File: config.mk
export PLATFORM = asap7
export DESIGN_NAME = lcd_cmd_receiver
export DESIGN_NICKNAME = d
export VERILOG_FILES = /design/src/rtl/lcd_cmd_receiver.sv
export SDC_FILE = /design/constraint.sdc
export NUM_CORES = 1
export LEC_CHECK = 0
export BUFFER_PORTS_ARGS = -buffer_cell BUFx2_ASAP7_75t_R
export CORE_ASPECT_RATIO = 0.75
export CORE_MARGIN = 0.5
export CORE_UTILIZATION = 57
export CORNER = TC
export DETAILED_ROUTE_END_ITERATION = 6
export GPL_ROUTABILITY_DRIVEN = 0
export MAX_ROUTING_LAYER = M5
export PLACE_DENSITY = 0.77
export SYNTH_ARGS = -nofsm -noshare
export SYNTH_HDL_FRONTEND = slang
export SYNTH_SLANG_ARGS = --single-unit
export TNS_END_PERCENT = 10
File: constraint.sdc
# times in ps, capacitances in fF
create_clock -name clk -period 420 [get_ports clk]
set_input_delay 42 -clock clk [delete_from_list [all_inputs] [get_ports clk]]
set_output_delay 42 -clock clk [all_outputs]
set_load 1 [all_outputs]
File: src/rtl/lcd_cmd_receiver.sv
// Serial LCD command receiver: decodes a 3/4-wire SPI-like panel bus into bytes,
// panel state flags, window registers and RGB565 pixel writes.
module lcd_cmd_receiver #(
  parameter logic [15:0] DEF_XE = 16'd134,
  parameter logic [15:0] DEF_YE = 16'd239
) (
  input  logic        clk,
  input  logic        rst,
  input  logic        lcd_rst,
  input  logic        lcd_cs,
  input  logic        lcd_scl,
  input  logic        lcd_sd,
  input  logic        lcd_rs,
  output logic        byte_valid,
  output logic [7:0]  byte_data,
  output logic        byte_dc,
  output logic        pix_valid,
  output logic [15:0] pix_x,
  output logic [15:0] pix_y,
  output logic [15:0] pix_data,
  output logic        sleep,
  output logic        disp_on,
  output logic        inv_on,
  output logic        unk_cmd
);

  localparam logic [7:0] OP_NOP     = 8'h00;
  localparam logic [7:0] OP_SWRESET = 8'h01;
  localparam logic [7:0] OP_SLPIN   = 8'h10;
  localparam logic [7:0] OP_SLPOUT  = 8'h11;
  localparam logic [7:0] OP_INVOFF  = 8'h20;
  localparam logic [7:0] OP_INVON   = 8'h21;
  localparam logic [7:0] OP_DISPOFF = 8'h28;
  localparam logic [7:0] OP_DISPON  = 8'h29;
  localparam logic [7:0] OP_CASET   = 8'h2A;
  localparam logic [7:0] OP_RASET   = 8'h2B;
  localparam logic [7:0] OP_RAMWR   = 8'h2C;

  // Bit order {lcd_rst, rs, sd, scl, cs}; idle values keep cs and panel reset deasserted.
  localparam logic [4:0] SYNC_RST = 5'b10001;

  typedef struct packed {
    logic [7:0]  opcode;
    logic [2:0]  arg_cnt;
    logic [23:0] args;
    logic        phase;
    logic [7:0]  hi;
    logic [15:0] xs;
    logic [15:0] xe;
    logic [15:0] ys;
    logic [15:0] ye;
    logic [15:0] x;
    logic [15:0] y;
    logic        pix_valid;
    logic [15:0] pix_x;
    logic [15:0] pix_y;
    logic [15:0] pix_data;
    logic        sleep;
    logic        disp_on;
    logic        inv_on;
    logic        unk_cmd;
  } dec_t;

  localparam dec_t DEC_RST = '{
    opcode: OP_NOP, arg_cnt: 3'd0, args: 24'd0, phase: 1'b0, hi: 8'd0,
    xs: 16'd0, xe: DEF_XE, ys: 16'd0, ye: DEF_YE, x: 16'd0, y: 16'd0,
    pix_valid: 1'b0, pix_x: 16'd0, pix_y: 16'd0, pix_data: 16'd0,
    sleep: 1'b1, disp_on: 1'b0, inv_on: 1'b0, unk_cmd: 1'b0
  };

  logic [4:0] sync1_q, sync2_q;
  logic       scl_prev_q;
  logic       cs_s, scl_s, sd_s, rs_s, prst_n_s, scl_rise;

  logic [6:0] shift_q, shift_d;
  logic [2:0] bit_cnt_q, bit_cnt_d;
  logic       byte_valid_q, byte_valid_d;
  logic       byte_dc_q, byte_dc_d;
  logic [7:0] byte_data_q, byte_data_d;
  dec_t       dec_q, dec_d;

  always_ff @(posedge clk or negedge rst) begin
    if (!rst) begin
      sync1_q    <= SYNC_RST;
      sync2_q    <= SYNC_RST;
      scl_prev_q <= 1'b0;
    end else begin
      sync1_q    <= {lcd_rst, lcd_rs, lcd_sd, lcd_scl, lcd_cs};
      sync2_q    <= sync1_q;
      scl_prev_q <= scl_s;
    end
  end

  assign cs_s     = sync2_q[0];
  assign scl_s    = sync2_q[1];
  assign sd_s     = sync2_q[2];
  assign rs_s     = sync2_q[3];
  assign prst_n_s = sync2_q[4];
  assign scl_rise = scl_s & ~scl_prev_q & ~cs_s;

  // Byte assembly: a deselect throws away any partial byte.
  always_comb begin
    shift_d      = shift_q;
    bit_cnt_d    = bit_cnt_q;
    byte_valid_d = 1'b0;
    byte_data_d  = byte_data_q;
    byte_dc_d    = byte_dc_q;
    if (!prst_n_s) begin
      shift_d     = 7'd0;
      bit_cnt_d   = 3'd0;
      byte_data_d = 8'd0;
      byte_dc_d   = 1'b0;
    end else if (cs_s) begin
      bit_cnt_d = 3'd0;
    end else if (scl_rise) begin
      shift_d   = {shift_q[5:0], sd_s};
      bit_cnt_d = bit_cnt_q + 3'd1;
      if (bit_cnt_q == 3'd7) begin
        byte_valid_d = 1'b1;
        byte_data_d  = {shift_q, sd_s};
        byte_dc_d    = rs_s;
      end
    end
  end

  always_comb begin
    dec_d           = dec_q;
    dec_d.pix_valid = 1'b0;
    dec_d.unk_cmd   = 1'b0;
    if (!prst_n_s) begin
      dec_d = DEC_RST;
    end else if (byte_valid_q && !byte_dc_q) begin
      dec_d.opcode  = byte_data_q;
      dec_d.arg_cnt = 3'd0;
      dec_d.phase   = 1'b0;
      case (byte_data_q)
        OP_SWRESET: dec_d = DEC_RST;
        OP_SLPIN:   dec_d.sleep = 1'b1;
        OP_SLPOUT:  dec_d.sleep = 1'b0;
        OP_INVOFF:  dec_d.inv_on = 1'b0;
        OP_INVON:   dec_d.inv_on = 1'b1;
        OP_DISPOFF: dec_d.disp_on = 1'b0;
        OP_DISPON:  dec_d.disp_on = 1'b1;
        OP_RAMWR: begin
          dec_d.x = dec_q.xs;
          dec_d.y = dec_q.ys;
        end
        OP_NOP, OP_CASET, OP_RASET: ;
        default:    dec_d.unk_cmd = 1'b1;
      endcase
    end else if (byte_valid_q) begin
      case (dec_q.opcode)
        // Window only commits on the 4th argument; later arguments are dropped.
        OP_CASET, OP_RASET: begin
          if (dec_q.arg_cnt != 3'd4) begin
            dec_d.arg_cnt = dec_q.arg_cnt + 3'd1;
            dec_d.args    = {dec_q.args[15:0], byte_data_q};
            if (dec_q.arg_cnt == 3'd3) begin
              if (dec_q.opcode == OP_CASET) {dec_d.xs, dec_d.xe} = {dec_q.args, byte_data_q};
              else                          {dec_d.ys, dec_d.ye} = {dec_q.args, byte_data_q};
            end
          end
        end
        OP_RAMWR: begin
          if (!dec_q.phase) begin
            dec_d.hi    = byte_data_q;
            dec_d.phase = 1'b1;
          end else begin
            dec_d.phase     = 1'b0;
            dec_d.pix_valid = 1'b1;
            dec_d.pix_x     = dec_q.x;
            dec_d.pix_y     = dec_q.y;
            dec_d.pix_data  = {dec_q.hi, byte_data_q};
            // Only equality is compared, so a start above the end wraps through 0xFFFF.
            if (dec_q.x == dec_q.xe) begin
              dec_d.x = dec_q.xs;
              dec_d.y = (dec_q.y == dec_q.ye) ? dec_q.ys : dec_q.y + 16'd1;
            end else begin
              dec_d.x = dec_q.x + 16'd1;
            end
          end
        end
        default: ;
      endcase
    end
  end

  always_ff @(posedge clk or negedge rst) begin
    if (!rst) begin
      shift_q      <= 7'd0;
      bit_cnt_q    <= 3'd0;
      byte_valid_q <= 1'b0;
      byte_data_q  <= 8'd0;
      byte_dc_q    <= 1'b0;
      dec_q        <= DEC_RST;
    end else begin
      shift_q      <= shift_d;
      bit_cnt_q    <= bit_cnt_d;
      byte_valid_q <= byte_valid_d;
      byte_data_q  <= byte_data_d;
      byte_dc_q    <= byte_dc_d;
      dec_q        <= dec_d;
    end
  end

  assign byte_valid = byte_valid_q;
  assign byte_data  = byte_data_q;
  assign byte_dc    = byte_dc_q;
  assign pix_valid  = dec_q.pix_valid;
  assign pix_x      = dec_q.pix_x;
  assign pix_y      = dec_q.pix_y;
  assign pix_data   = dec_q.pix_data;
  assign sleep      = dec_q.sleep;
  assign disp_on    = dec_q.disp_on;
  assign inv_on     = dec_q.inv_on;
  assign unk_cmd    = dec_q.unk_cmd;

endmodule

[Word-level counts from Yosys, hierarchy flattened]
Index checks and enable logic that the tools add are counted.
Operators by class
  add/sub/neg operators: 4
  equality and inequality tests: 38
  muxes and demuxes: 45
  bitwise logic cells: 4
  reductions and logical operators: 22
Operators by type and width (count)
  181-bit two-way mux: 2
  193-bit two-way mux: 1
  64-bit two-way mux: 3
  81-bit two-way mux: 2
  108-bit two-way mux: 1
  8-bit by 6-bit equality test with 1-bit output (second input constant): 10
  32-bit two-way mux: 2
  32-bit one-hot mux with 2 select lines: 1
  27-bit two-way mux: 2
  16-bit two-way mux: 3
  48-bit two-way mux: 1
  8-bit two-way mux: 6
  16-bit by 1-bit adder with 16-bit output (second input constant): 2
  16-bit equality test: 2
  3-bit by 1-bit inequality test with 1-bit output (second input constant): 8
  7-bit two-way mux: 3
  3-bit by 2-bit inequality test with 1-bit output (second input constant): 6
  8-bit by 5-bit equality test with 1-bit output (second input constant): 2
  4-bit AND reduction: 4
  6-bit AND reduction: 2
  11-bit OR reduction: 1
  1-bit two-way mux: 10
  2-bit AND reduction: 5
  3-bit two-way mux: 3
  other kinds (19): 31
Word-level totals
  register bits: 224
  input port bits: 7
  output and inout bits: 63
  word-level logic and storage cells: 140

[Logic depth before layout (Yosys ltp)]
Gate-level depths: netlist of run 1.
  depth after elaboration: 8
  depth in mapped cells: 9
  mapped depth without buffers: 6

[Worst setup path before layout of run 1]
No wires, ideal clock.
  path kind: flip-flop to flip-flop
  from: register dec_q[56] in the netlist's numbering
  to: register dec_q[68] in the netlist's numbering
  library setup time: 8.7 ps
  data arrival time: 319.0 ps
  required time: 411.3 ps
  setup slack: 92.3 ps
  stages on the path, launching flop included: 7
  buffers on the path: 0
  period minus slack after synthesis: 327.7 ps
  cell sequence: DFFASRHQNx1 -> OR5x1 -> OR4x1 -> OR4x1 -> XNOR2x1 -> AO32x1 -> AO32x1
On the way
  longest elaborated chain between the ends: 8
  elaborated cells on any way between the ends: 9
  classes of those cells: 1 x add/sub; 1 x eq/ne; 7 x mux
RTL lines
  from (decl): line 80  | dec_t dec_q, dec_d;
  from (signal assigned): line 195  | dec_q <= DEC_RST;
  from (signal assigned): line 202  | dec_q <= dec_d;
  16-bit by 1-bit adder with 16-bit output / 16-bit equality test (equally long branches): line 177  | dec_d.y = (dec_q.y == dec_q.ye) ? dec_q.ys : dec_q.y + 16'd1;
  16-bit two-way mux (*): line 177
  16-bit two-way mux (*): line 175  | if (dec_q.x == dec_q.xe) begin
  81-bit two-way mux (*): line 165  | if (!dec_q.phase) begin
  81-bit two-way mux (*): line 152  | case (dec_q.opcode)
  181-bit two-way mux (*): line 151  | end else if (byte_valid_q) begin
  181-bit two-way mux (*): line 132  | end else if (byte_valid_q && !byte_dc_q) begin
  193-bit two-way mux (*): line 130  | if (!prst_n_s) begin
Every way passes the cells marked *; elsewhere a longest branch is shown, timed or not. The select of a mux whose other input is x is not followed.
A chain may end at the register's enable or synchronous reset.

[Final worst setup path of run 1]
  from: register byte_data_q[2], in the netlist byte_data[2]
  to: register dec_q[114] in the netlist's numbering
On the way
  longest elaborated chain between the ends: 3
RTL lines
  from (decl): line 79  | logic [7:0] byte_data_q, byte_data_d;
  from (signal assigned): line 200  | byte_data_q <= byte_data_d;
  8-bit by 1-bit equality test with 1-bit output: line 136  | case (byte_data_q)
  3-bit by 2-bit inequality test with 1-bit output (no line)
  6-bit AND reduction (no line)
Every way passes these cells.

==> results of run 1 <==
## layer usage
layer | share of wire, % | vias to the layer above
M7 | 0 | -
M6 | 0 | 0
M5 | 2.5 | 0
M4 | 14 | 96
M3 | 47 | 988
M2 | 36 | 6436
M1 | - | 4010
## cell families after synthesis
family                    synth area share (%)
xor gates and xnor gates                 3.786
other                                  0.02641
AOI/OAI and AO/OA                        24.66
DFF                                      51.27
and+or+nand+nor                          10.70
buffers and inverters                    9.561
## sequential cells by signal, summed over array words and instances (netlist names)
register and count:
dec_q 140, pix_data 16, pix_x 16, pix_y 16, byte_data 8, shift_q 7
sync1_q 5, sync2_q 5, bit_cnt_q 3, byte_dc 1, byte_valid 1, disp_on 1
inv_on 1, pix_valid 1, scl_prev_q 1, sleep 1, unk_cmd 1
## layout make-up
cell class | count | area [sq um]
tap | 108 | 3.149
multi-input combinational | 576 | 64.84
clock inverter | 1 | 0.08748
sequential | 224 | 84.91
fill | 1381 | 100.0
timing repair buffer | 118 | 9.448
inverter | 164 | 7.203
clock buffer | 43 | 6.342
tie | 224 | 9.798
## critical path, cell delays in order, from the launching register on
cell and delay, ps:
DFFASRHQNx1 91, AND3x4 50, NAND3x1 21, AOI21x1 17, AO21x2 54, NAND2x1 24, BUFx3 64, AOI21x1 21
## cells in the mapped netlist (all sizes together), types with 20 or more instances
library cell    n
AOI21          75
BUF           118
INV           164
OR3            44
OA211          72
AO22           50
NAND2          36
OAI21          30
DFFASRHQN     224
AO21           40
XNOR2          20
AO32           52
AND3           31
## path summary, 6_finish.rpt
| check | start | end | slack [ps] | depth (start not counted) |
|---|---|---|---|---|
| min reg2reg | sync1_q[4] | sync2_q[4] | 43 | 1 |
| min in group clk | lcd_sd | sync1_q[2] | 11 | 5 |
| max | byte_data[2] | dec_q[114] | 49 | 7 |
| min | rst | dec_q[175] | 5 | 5 |
| max reg2reg | byte_data[2] | dec_q[114] | 49 | 7 |
| max in group asynchronous | rst | dec_q[124] | 297 | 5 |
## cell usage in the layout (no fill, tap or decap), types with 38 or more instances in the layout
cell type,Yosys,final
DFFASRHQNx1,224,224
TIEHIx1,1,224
INVx1,162,162
BUFx2,116,102
AOI21x1,75,75
OA211x2,72,72
AO32x1,52,52
AO22x1,50,50
OR3x1,44,44
AO21x1,39,38
## where the power goes
part	total, mW	switching, mW	leakage (nW)	internal, mW
Sequential	0.456	0.0253	34.4	0.431
Combinational	0.116	0.0703	81.1	0.0458
Clock	0.499	0.219	8.44	0.280
## what timing repair did
action,CTS,global route
setup endpoints to repair,0,0
gates resized for setup,0,0
hold buffers,23,1
endpoints found under the hold margin,52,25
## through the flow
stage / power, mW / hold slack [ps] / std cells / utilization [%]
after floorplan: 0.5502 / 15.33 / 1306 / -
after global placement: 0.5747 / 46.61 / 1390 / 62.14
after detailed placement: 0.5764 / 47.20 / 1390 / 62.14
after CTS: 1.071 / 1.033 / 1457 / 64.98
after global routing: 1.101 / 5.483 / 1458 / 65.00
final: 1.072 / 5.491 / 1458 / 65.00
==> results_dict.tcl, run 1 <==
set metrics [dict create \
    outcome "complete, no violations" \
    vias 11530 \
    grtUsageTotal_pct 16.90 \
    startpoint_type "register" \
    crit_fanout 32 \
    clock_skew_ps 7.087 \
    crit_path_end_kind "register" \
    die_h_um 15.76 \
    p_leak_nw 123.9 \
    fp.coreArea_sq_um 285.8 \
    cts_buffers 26 \
    relSlewSlack_pct 37.59 \
    synth-seq-area-share_pct 51.27 \
    tightest_slew_ps 199.7 \
    cts.path.max_buffers 3 \
    cts_root_buf "BUFx4" \
    totalWireLength_um 3474 \
    cts_sinks 224 \
    setup_violations 0 \
    yosys.area.top_type "DFFASRHQNx1" \
    max_freq_mhz 2696 \
    synth_area_sq_um 165.6 \
    hpwlAfterDp_um 2467 \
    finalMaxSlewViolations 0 \
    period_minus_slack_ps 370.9 \
    min_period_over_period_pct 88.31 \
    htree_levels 1 \
    synth_warnings 1 \
    synthCells 1083 \
    wl_m3_um 1648 \
    ios 70 \
    synthToLayoutAreaGrowth_pct 12.18 \
    fin_tns_setup_ps 0 \
    async_reset_ff_share_pct 100.0 \
    rsz0062_at_grt "false" \
    dr.pass1.iters 4 \
    dieWidth_um 20.68 \
    use_m2_pct 34.26 \
    postCtsSetupBuffers 0 \
    drt-vias-per-instance 7.908 \
    initial_core_util_pct 57.95 \
    drt-m2-wl_um 1247 \
    min_path_type "primary input to asynchronous set/reset pin" \
    critPathArrivalTime_ps 460 \
    m3_usage_pct 24.63 \
    ys_ff_latch 224 \
    cts_tree "done" \
    floorplan.rows 54 \
    drive_above_1_share_pct 24.15 \
    pre_cts_ws_ps 59.08 \
    placed_area_sq_um 177.6 \
    p_per_area_mw_per_mm2 5770 \
    drtIter0Drc 390 \
    synth_ff_type "DFFASRHQNx1" \
    synth_top_cell_area_share_pct 51.27 \
    cap_violations 0 \
    grt-busiest-layer "M2" \
    vdd_drop_max_uv 2702 \
    clkTransAtPathRegs_ps 16 \
    final_nets 1341 \
    wl_m4_um 492 \
    overflow 0 \
    detail-route-antenna-nets 0 \
    detail_route.wl_per_cell_um 2.383 \
    drc 0 \
    use_m4_pct 3.438 \
    synthTopCellsByArea "DFFASRHQNx1 51%, AOI21x1 5.3%, BUFx2 5.1%" \
    fin_area_sq_um 185.8 \
    ys_types 36 \
    final.setup.worst_slack_ps 49.11 \
    finalHoldViolCount 0 \
    grt_pass1_wl_um 5449 \
    port_buffers 69 \
    clock_latency_ps 101 \
    grt_pass1_vias 10010 \
    required_ps 509 \
    avgSynthCellArea_sq_um 0.1529 \
    n_antenna_cell 0 \
    grt_max_degree 92 \
    dieArea_sq_um 326.0 \
    critical_path_class "register to register" \
]
Power figures use the tool's default switching activity.
==> inputs of run 2 (changes only) <==
--- a/config.mk
+++ b/config.mk
@@ -5,6 +5,7 @@
 export SDC_FILE = /design/constraint.sdc
 export NUM_CORES = 1
 export LEC_CHECK = 0
+export ABC_AREA = 1
 export BUFFER_PORTS_ARGS = -buffer_cell BUFx2_ASAP7_75t_R
 export CORE_ASPECT_RATIO = 0.75
 export CORE_MARGIN = 0.5
==> results_dict.tcl, run 2 <==
set metrics [dict create \
    outcome "complete, no violations" \
    drt-m2-wl_um 1335 \
    grt_max_degree 90 \
    wl_m3_um 1749 \
    instances_no_fill 1684 \
    synthCells 1284 \
    largest_register "dec_q" \
    synth_top_cell_area_share_pct 46.48 \
    synth_area_sq_um 182.7 \
    cts_root_buf "BUFx4" \
    crit_buf_inv 3 \
    reg2reg_from "byte_valid" \
    grtUsageTotal_pct 15.87 \
    clock_skew_ps 7.269 \
    detail_route.wl_per_cell_um 2.114 \
    fp.coreArea_sq_um 317.5 \
    clkPwrFrac_pct 45.1 \
    grt_pass1_wl_um 5547 \
    htree_levels 1 \
    mostFrequentLayoutCells "224 x DFFASRHQNx1, 224 x TIEHIx1, 174 x INVx1, 170 x NOR2x1, 112 x AO21x1" \
    internal_power_mw 0.7760 \
    fillers 1629 \
    grt_pass1_vias 10430 \
    reg2reg_to "dec_q[144]" \
    finalMaxSlewViolations 0 \
    relSlewSlack_pct 27.72 \
    n_antenna_cell 0 \
    yosys.area.top_type "DFFASRHQNx1" \
    p_comb_share_pct 14.7 \
    switching_share_pct 30.23 \
    synth_warnings 1 \
    wl_m4_um 400 \
    cts_tree "done" \
    min_period_over_period_pct 96.89 \
    required_ps 499 \
    finalHoldViolCount 0 \
    dr.pass1.iters 4 \
    cpLargestDelayFamily "compound AO/OA/AOI/OAI gates" \
    floorplan.rows 57 \
    dieArea_sq_um 357.6 \
    synthToLayoutAreaGrowth_pct 12.13 \
    p_per_area_mw_per_mm2 5432 \
    tightest_slew_ps 231.3 \
    ys_types 34 \
    startpoint_type "register" \
    vias 11730 \
    drt-vias-per-instance 6.966 \
    clkTransAtPathRegs_ps 15 \
    avgSynthCellArea_sq_um 0.1423 \
    dieWidth_um 21.67 \
    ys_ff_latch 224 \
    crit_slowest_cell "DFFASRHQNx1" \
    path_cells "INVx2, AO21x1, INVx2, AOI21x1, AND2x4, NAND2x2, BUFx6f, NAND2x1, OA21x2" \
    synth_ff_type "DFFASRHQNx1" \
    async_reset_ff_share_pct 100.0 \
    critical_path_class "register to register" \
    reg2reg_slack_ps 13 \
    dp.cells 1612 \
    synthMostInstantiatedCell "DFFASRHQNx1" \
    cts_buffers 27 \
    ff2ff_path_depth 9 \
    synthTopCellsByArea "DFFASRHQNx1 46%, NOR2x1 8.1%, AO21x1 5.4%" \
    cts.path.max_buffers 3 \
    seqPwrFrac_pct 40.1 \
    clock_latency_ps 100 \
    vdd_drop_max_uv 2851 \
    initial_core_util_pct 57.54 \
    fin_tns_setup_ps 0 \
    crit_cells 9 \
    drive_above_1_share_pct 20.45 \
    rsz0062_at_grt "false" \
    synth-seq-area-share_pct 46.48 \
    cts_sinks 224 \
    critPathArrivalTime_ps 486 \
    crit_path_end_kind "register" \
    hpwlAfterDp_um 2585 \
    slowest_delay_ps 76 \
    largest_reg_flops 140 \
    min_path_type "primary input to asynchronous set/reset pin" \
    period_minus_slack_ps 406.9 \
    switchingPower_mw 0.3364 \
    drtIter0Drc 341 \
    seq_area_sq_um 84.91 \
    max_freq_mhz 2457 \
    p_leak_nw 145.3 \
    crit_fanout 20 \
    totalWireLength_um 3560 \
    cp_common_cell "INVx2" \
    ios 70 \
    top_layer_used "M5" \
    die_h_um 16.50 \
    ys_top_cells_by_count "224 x DFFASRHQNx1, 174 x INVx1, 170 x NOR2x1" \
    final_nets 1564 \
    setup_violations 0 \
    multiInputGateArea_sq_um 81.71 \
    port_buffers 69 \
    startpoint "byte_valid" \
    cap_violations 0 \
    crit_end "dec_q[144]" \
    overflow 0 \
    drc 0 \
    detail-route-antenna-nets 0 \
]
## run 2: worst min-delay path by stage
stage                 endpoint  depth (start not counted)  slack [ps]       start
global route        sync1_q[4]                          5           3     lcd_rst
global placement    sync2_q[4]                          1          47  sync1_q[4]
CTS                 sync1_q[3]                          5           7      lcd_rs
detailed placement  sync2_q[0]                          1          47  sync1_q[0]
floorplan           dec_q[118]                          0          15         rst
finish              dec_q[122]                          5          10         rst
## run 2: per-layer routing
layer / track usage (%) / vias to the layer above
M7: - / -
M6: - / 0
M5: 1.810 / 0
M4: 2.422 / 96
M3: 24.51 / 748
M2: 31.13 / 6533
M1: - / 4354
## run 2: stage by stage
| stage | util, % | total power, mW | cell area (sq um) | worst slack, ps | hold WS [ps] |
|---|---|---|---|---|---|
| finish | 64.52 | 1.113 | 204.8 | 13.06 | 9.975 |
| global route | 64.52 | 1.147 | 204.8 | 0.2215 | 3.316 |
| CTS | 64.37 | 1.112 | 204.3 | 2.618 | 7.189 |
| detailed placement | 61.74 | 0.6127 | 196.0 | 8.941 | 47.27 |
| global placement | 61.74 | 0.6100 | 196.0 | 16.60 | 46.97 |
| floorplan | - | 0.5841 | 192.4 | 67.91 | 15.33 |
## run 2: logic make-up (layout without fill, tap and decap cells)
kind of cell,after synthesis,in the layout,synth area share [%]
other,1,224,0.02394
buffers and inverters,286,349,8.764
xor gates and xnor gates,84,84,7.375
DFF,224,224,46.48
and+or+nand+nor,391,391,19.97
AOI/OAI and AO/OA,298,298,17.38
## run 2: layout make-up
| class | instances | share of cell area (%) |
|---|---|---|
| Tap cell | 114 | 1.623 |
| Timing Repair Buffer | 127 | 5.210 |
| Sequential cell | 224 | 41.45 |
| Multi-Input combinational cell | 773 | 39.89 |
| Clock buffer | 41 | 3.089 |
| Tie cell | 224 | 4.783 |
| Inverter | 180 | 3.915 |
| Clock inverter | 1 | 0.03559 |
## run 2: worst register-to-register path: stages, from the launching register on
cell and delay, ps:
DFFASRHQNx1 76, INVx2 20, AO21x1 42, INVx2 37, AOI21x1 51, AND2x4 36
NAND2x2 33, BUFx6f 45, NAND2x1 24, OA21x2 23
## run 2: what timing repair did
action	in CTS	in global routing
hold endpoints to repair	96	0
hold buffers	25	0
setup buffers	0	5
setup endpoints to repair	0	84
## run 2: power groups by stage
stage	clock (mW)	sequential (mW)	combinational [mW]
2_1_floorplan	0	0.451	0.133
3_3_place_gp	0	0.455	0.155
3_5_place_dp	0	0.455	0.157
4_1_cts	0.503	0.446	0.162
5_1_grt	0.527	0.448	0.172
6_report	0.502	0.446	0.164
==> inputs of run 3 (changes only) <==
==> constraint.sdc (replaced) <==
# times in ps, capacitances in fF
create_clock -name clk -period 420 [get_ports clk]
set_input_delay 21 -clock clk [delete_from_list [all_inputs] [get_ports clk]]
set_output_delay 21 -clock clk [all_outputs]
set_load 1 [all_outputs]
==> results_dict.tcl, run 3 (synthesized netlist as in run 2, its figures left out) <==
set metrics [dict create \
    outcome "complete, no violations" \
    dp.cells 1608 \
    setup_violations 0 \
    n_antenna_cell 0 \
    wl_m3_um 1737 \
    tightest_slew_ps 229.5 \
    required_ps 498 \
    dieWidth_um 21.67 \
    min_path_type "primary input to register" \
    reg2reg_from "byte_valid" \
    crit_path_end_kind "register" \
    path_cells "INVx2, AO21x1, INVx2, AOI21x1, NAND2x2, NOR2x2, BUFx6f, NOR2x1, AO21x1" \
    grt_max_degree 93 \
    crit_cells 9 \
    period_minus_slack_ps 393.8 \
    cts_buffers 27 \
    startpoint_type "register" \
    vias 11810 \
    port_buffers 69 \
    relSlewSlack_pct 28.29 \
    holdPathStages 6 \
    holdWs_ps 9.076 \
    crit_slowest_cell "DFFASRHQNx1" \
    crit_fanout 35 \
    drc 0 \
    placed_area_sq_um 195.5 \
    largest_register "dec_q" \
    startpoint "byte_valid" \
    drtIter0Drc 313 \
    ff2ff_path_depth 9 \
    fillers 1671 \
    max_freq_mhz 2540 \
    cap_violations 0 \
    top_layer_used "M5" \
    clock_skew_ps 8.586 \
    dr.pass1.iters 4 \
    wl_m4_um 378 \
    p_leak_nw 146.0 \
    finalMaxSlewViolations 0 \
    ios 70 \
    initial_core_util_pct 57.54 \
    hp-start "lcd_sd" \
    drt-m2-wl_um 1349 \
    critPathArrivalTime_ps 472 \
    overflow 0 \
    critical_path_class "register to register" \
    instances_no_fill 1696 \
    cts_sinks 224 \
    drt-vias-per-instance 6.965 \
    fin_area_sq_um 205.8 \
    slowest_delay_ps 74 \
    finalHoldViolCount 0 \
    clkTransAtPathRegs_ps 16 \
    floorplan.rows 57 \
    totalWireLength_um 3550 \
    grtUsageTotal_pct 15.80 \
    htree_levels 1 \
    grt_pass1_wl_um 5574 \
    min_period_over_period_pct 93.75 \
    cpLargestDelayFamily "buffers and inverters" \
    die_h_um 16.50 \
    vdd_drop_max_uv 2783 \
    p_per_area_mw_per_mm2 5580 \
    drive_above_1_share_pct 21.05 \
    dieArea_sq_um 357.6 \
    detail-route-antenna-nets 0 \
    final_nets 1568 \
    largest_reg_flops 140 \
    hpwlAfterDp_um 2557 \
    cts_tree "done" \
    fp.coreArea_sq_um 317.5 \
    grt_pass1_vias 10650 \
    cts.path.max_buffers 3 \
    mostFrequentLayoutCells "224 x DFFASRHQNx1, 224 x TIEHIx1, 174 x INVx1, 170 x NOR2x1" \
    synthToLayoutAreaGrowth_pct 12.65 \
    cts_root_buf "BUFx4" \
    clock_latency_ps 102 \
    detail_route.wl_per_cell_um 2.093 \
    rsz0062_at_grt "false" \
    crit_buf_inv 3 \
]
==> run 3: cell types whose count changed in the layout (fill, tap and decap cells not counted) <==
cell | previous run | this run
BUFx6f | 6 | 7
BUFx10 | 4 | 3
INVx3 | 3 | 5
BUFx3 | 26 | 21
BUFx2 | 99 | 112
BUFx8 | 29 | 31
==> run 3: final timing paths <==
check / to / slack, ps
min reg2reg: sync2_q[2] / 43
max reg2reg: dec_q[96] / 26
min: sync1_q[2] / 9
max: dec_q[96] / 26
max in group asynchronous: dec_q[57] / 310
min in group asynchronous: sync2_q[3] / 13
==> run 3: layout make-up <==
| class | count | area [sq um] | area share, % |
|---|---|---|---|
| clock buffers | 47 | 6.969 | 3.387 |
| repair buffers | 131 | 10.83 | 5.264 |
| clock inverters | 3 | 0.2187 | 0.1063 |
| multi-input cells | 773 | 81.71 | 39.71 |
| tie cells | 224 | 9.798 | 4.761 |
| well taps | 114 | 3.324 | 1.615 |
| flip-flops and latches | 224 | 84.91 | 41.26 |
| inverters | 180 | 8.019 | 3.897 |
==> run 3: stage by stage <==
stage / setup slack [ps] / util [%] / total power, mW / TNS (ps)
floorplan: 67.91 / - / 0.5841 / 0
global placement: 9.291 / 61.60 / 0.6088 / 0
detailed placement: -4.570 / 61.60 / 0.6112 / -26.31
CTS: 3.017 / 64.68 / 1.148 / 0
global route: 11.91 / 64.82 / 1.183 / 0
finish: 26.25 / 64.82 / 1.148 / 0
==> run 3: per-layer routing <==
layer	vias to the layer above	global-route usage, %
M7	-	-
M6	0	-
M5	0	1.926
M4	100	2.626
M3	705	24.43
M2	6637	30.69
M1	4370	-
==> run 3: tightest hold or removal path, delay by kind of cell <==
family | cells | cell delay (ps)
buffers and inverters | 6 | 103
==> run 3: repair_timing <==
| action | in CTS | in global routing |
|---|---|---|
| cloned | 0 | 0 |
| endpoints found under the hold margin | 98 | 2 |
| endpoints found under the setup margin | 36 | 32 |
| hold buffers | 32 | 2 |
| setup buffers | 2 | 2 |
| pin swaps | 2 | 1 |
==> run 3: report_power, final <==
part / switching (mW) / total [mW] / internal, mW / leakage [nW]
Sequential: 0.0267 / 0.446 / 0.419 / 33.5
Clock: 0.228 / 0.538 / 0.310 / 9.42
Combinational: 0.0904 / 0.165 / 0.0740 / 103
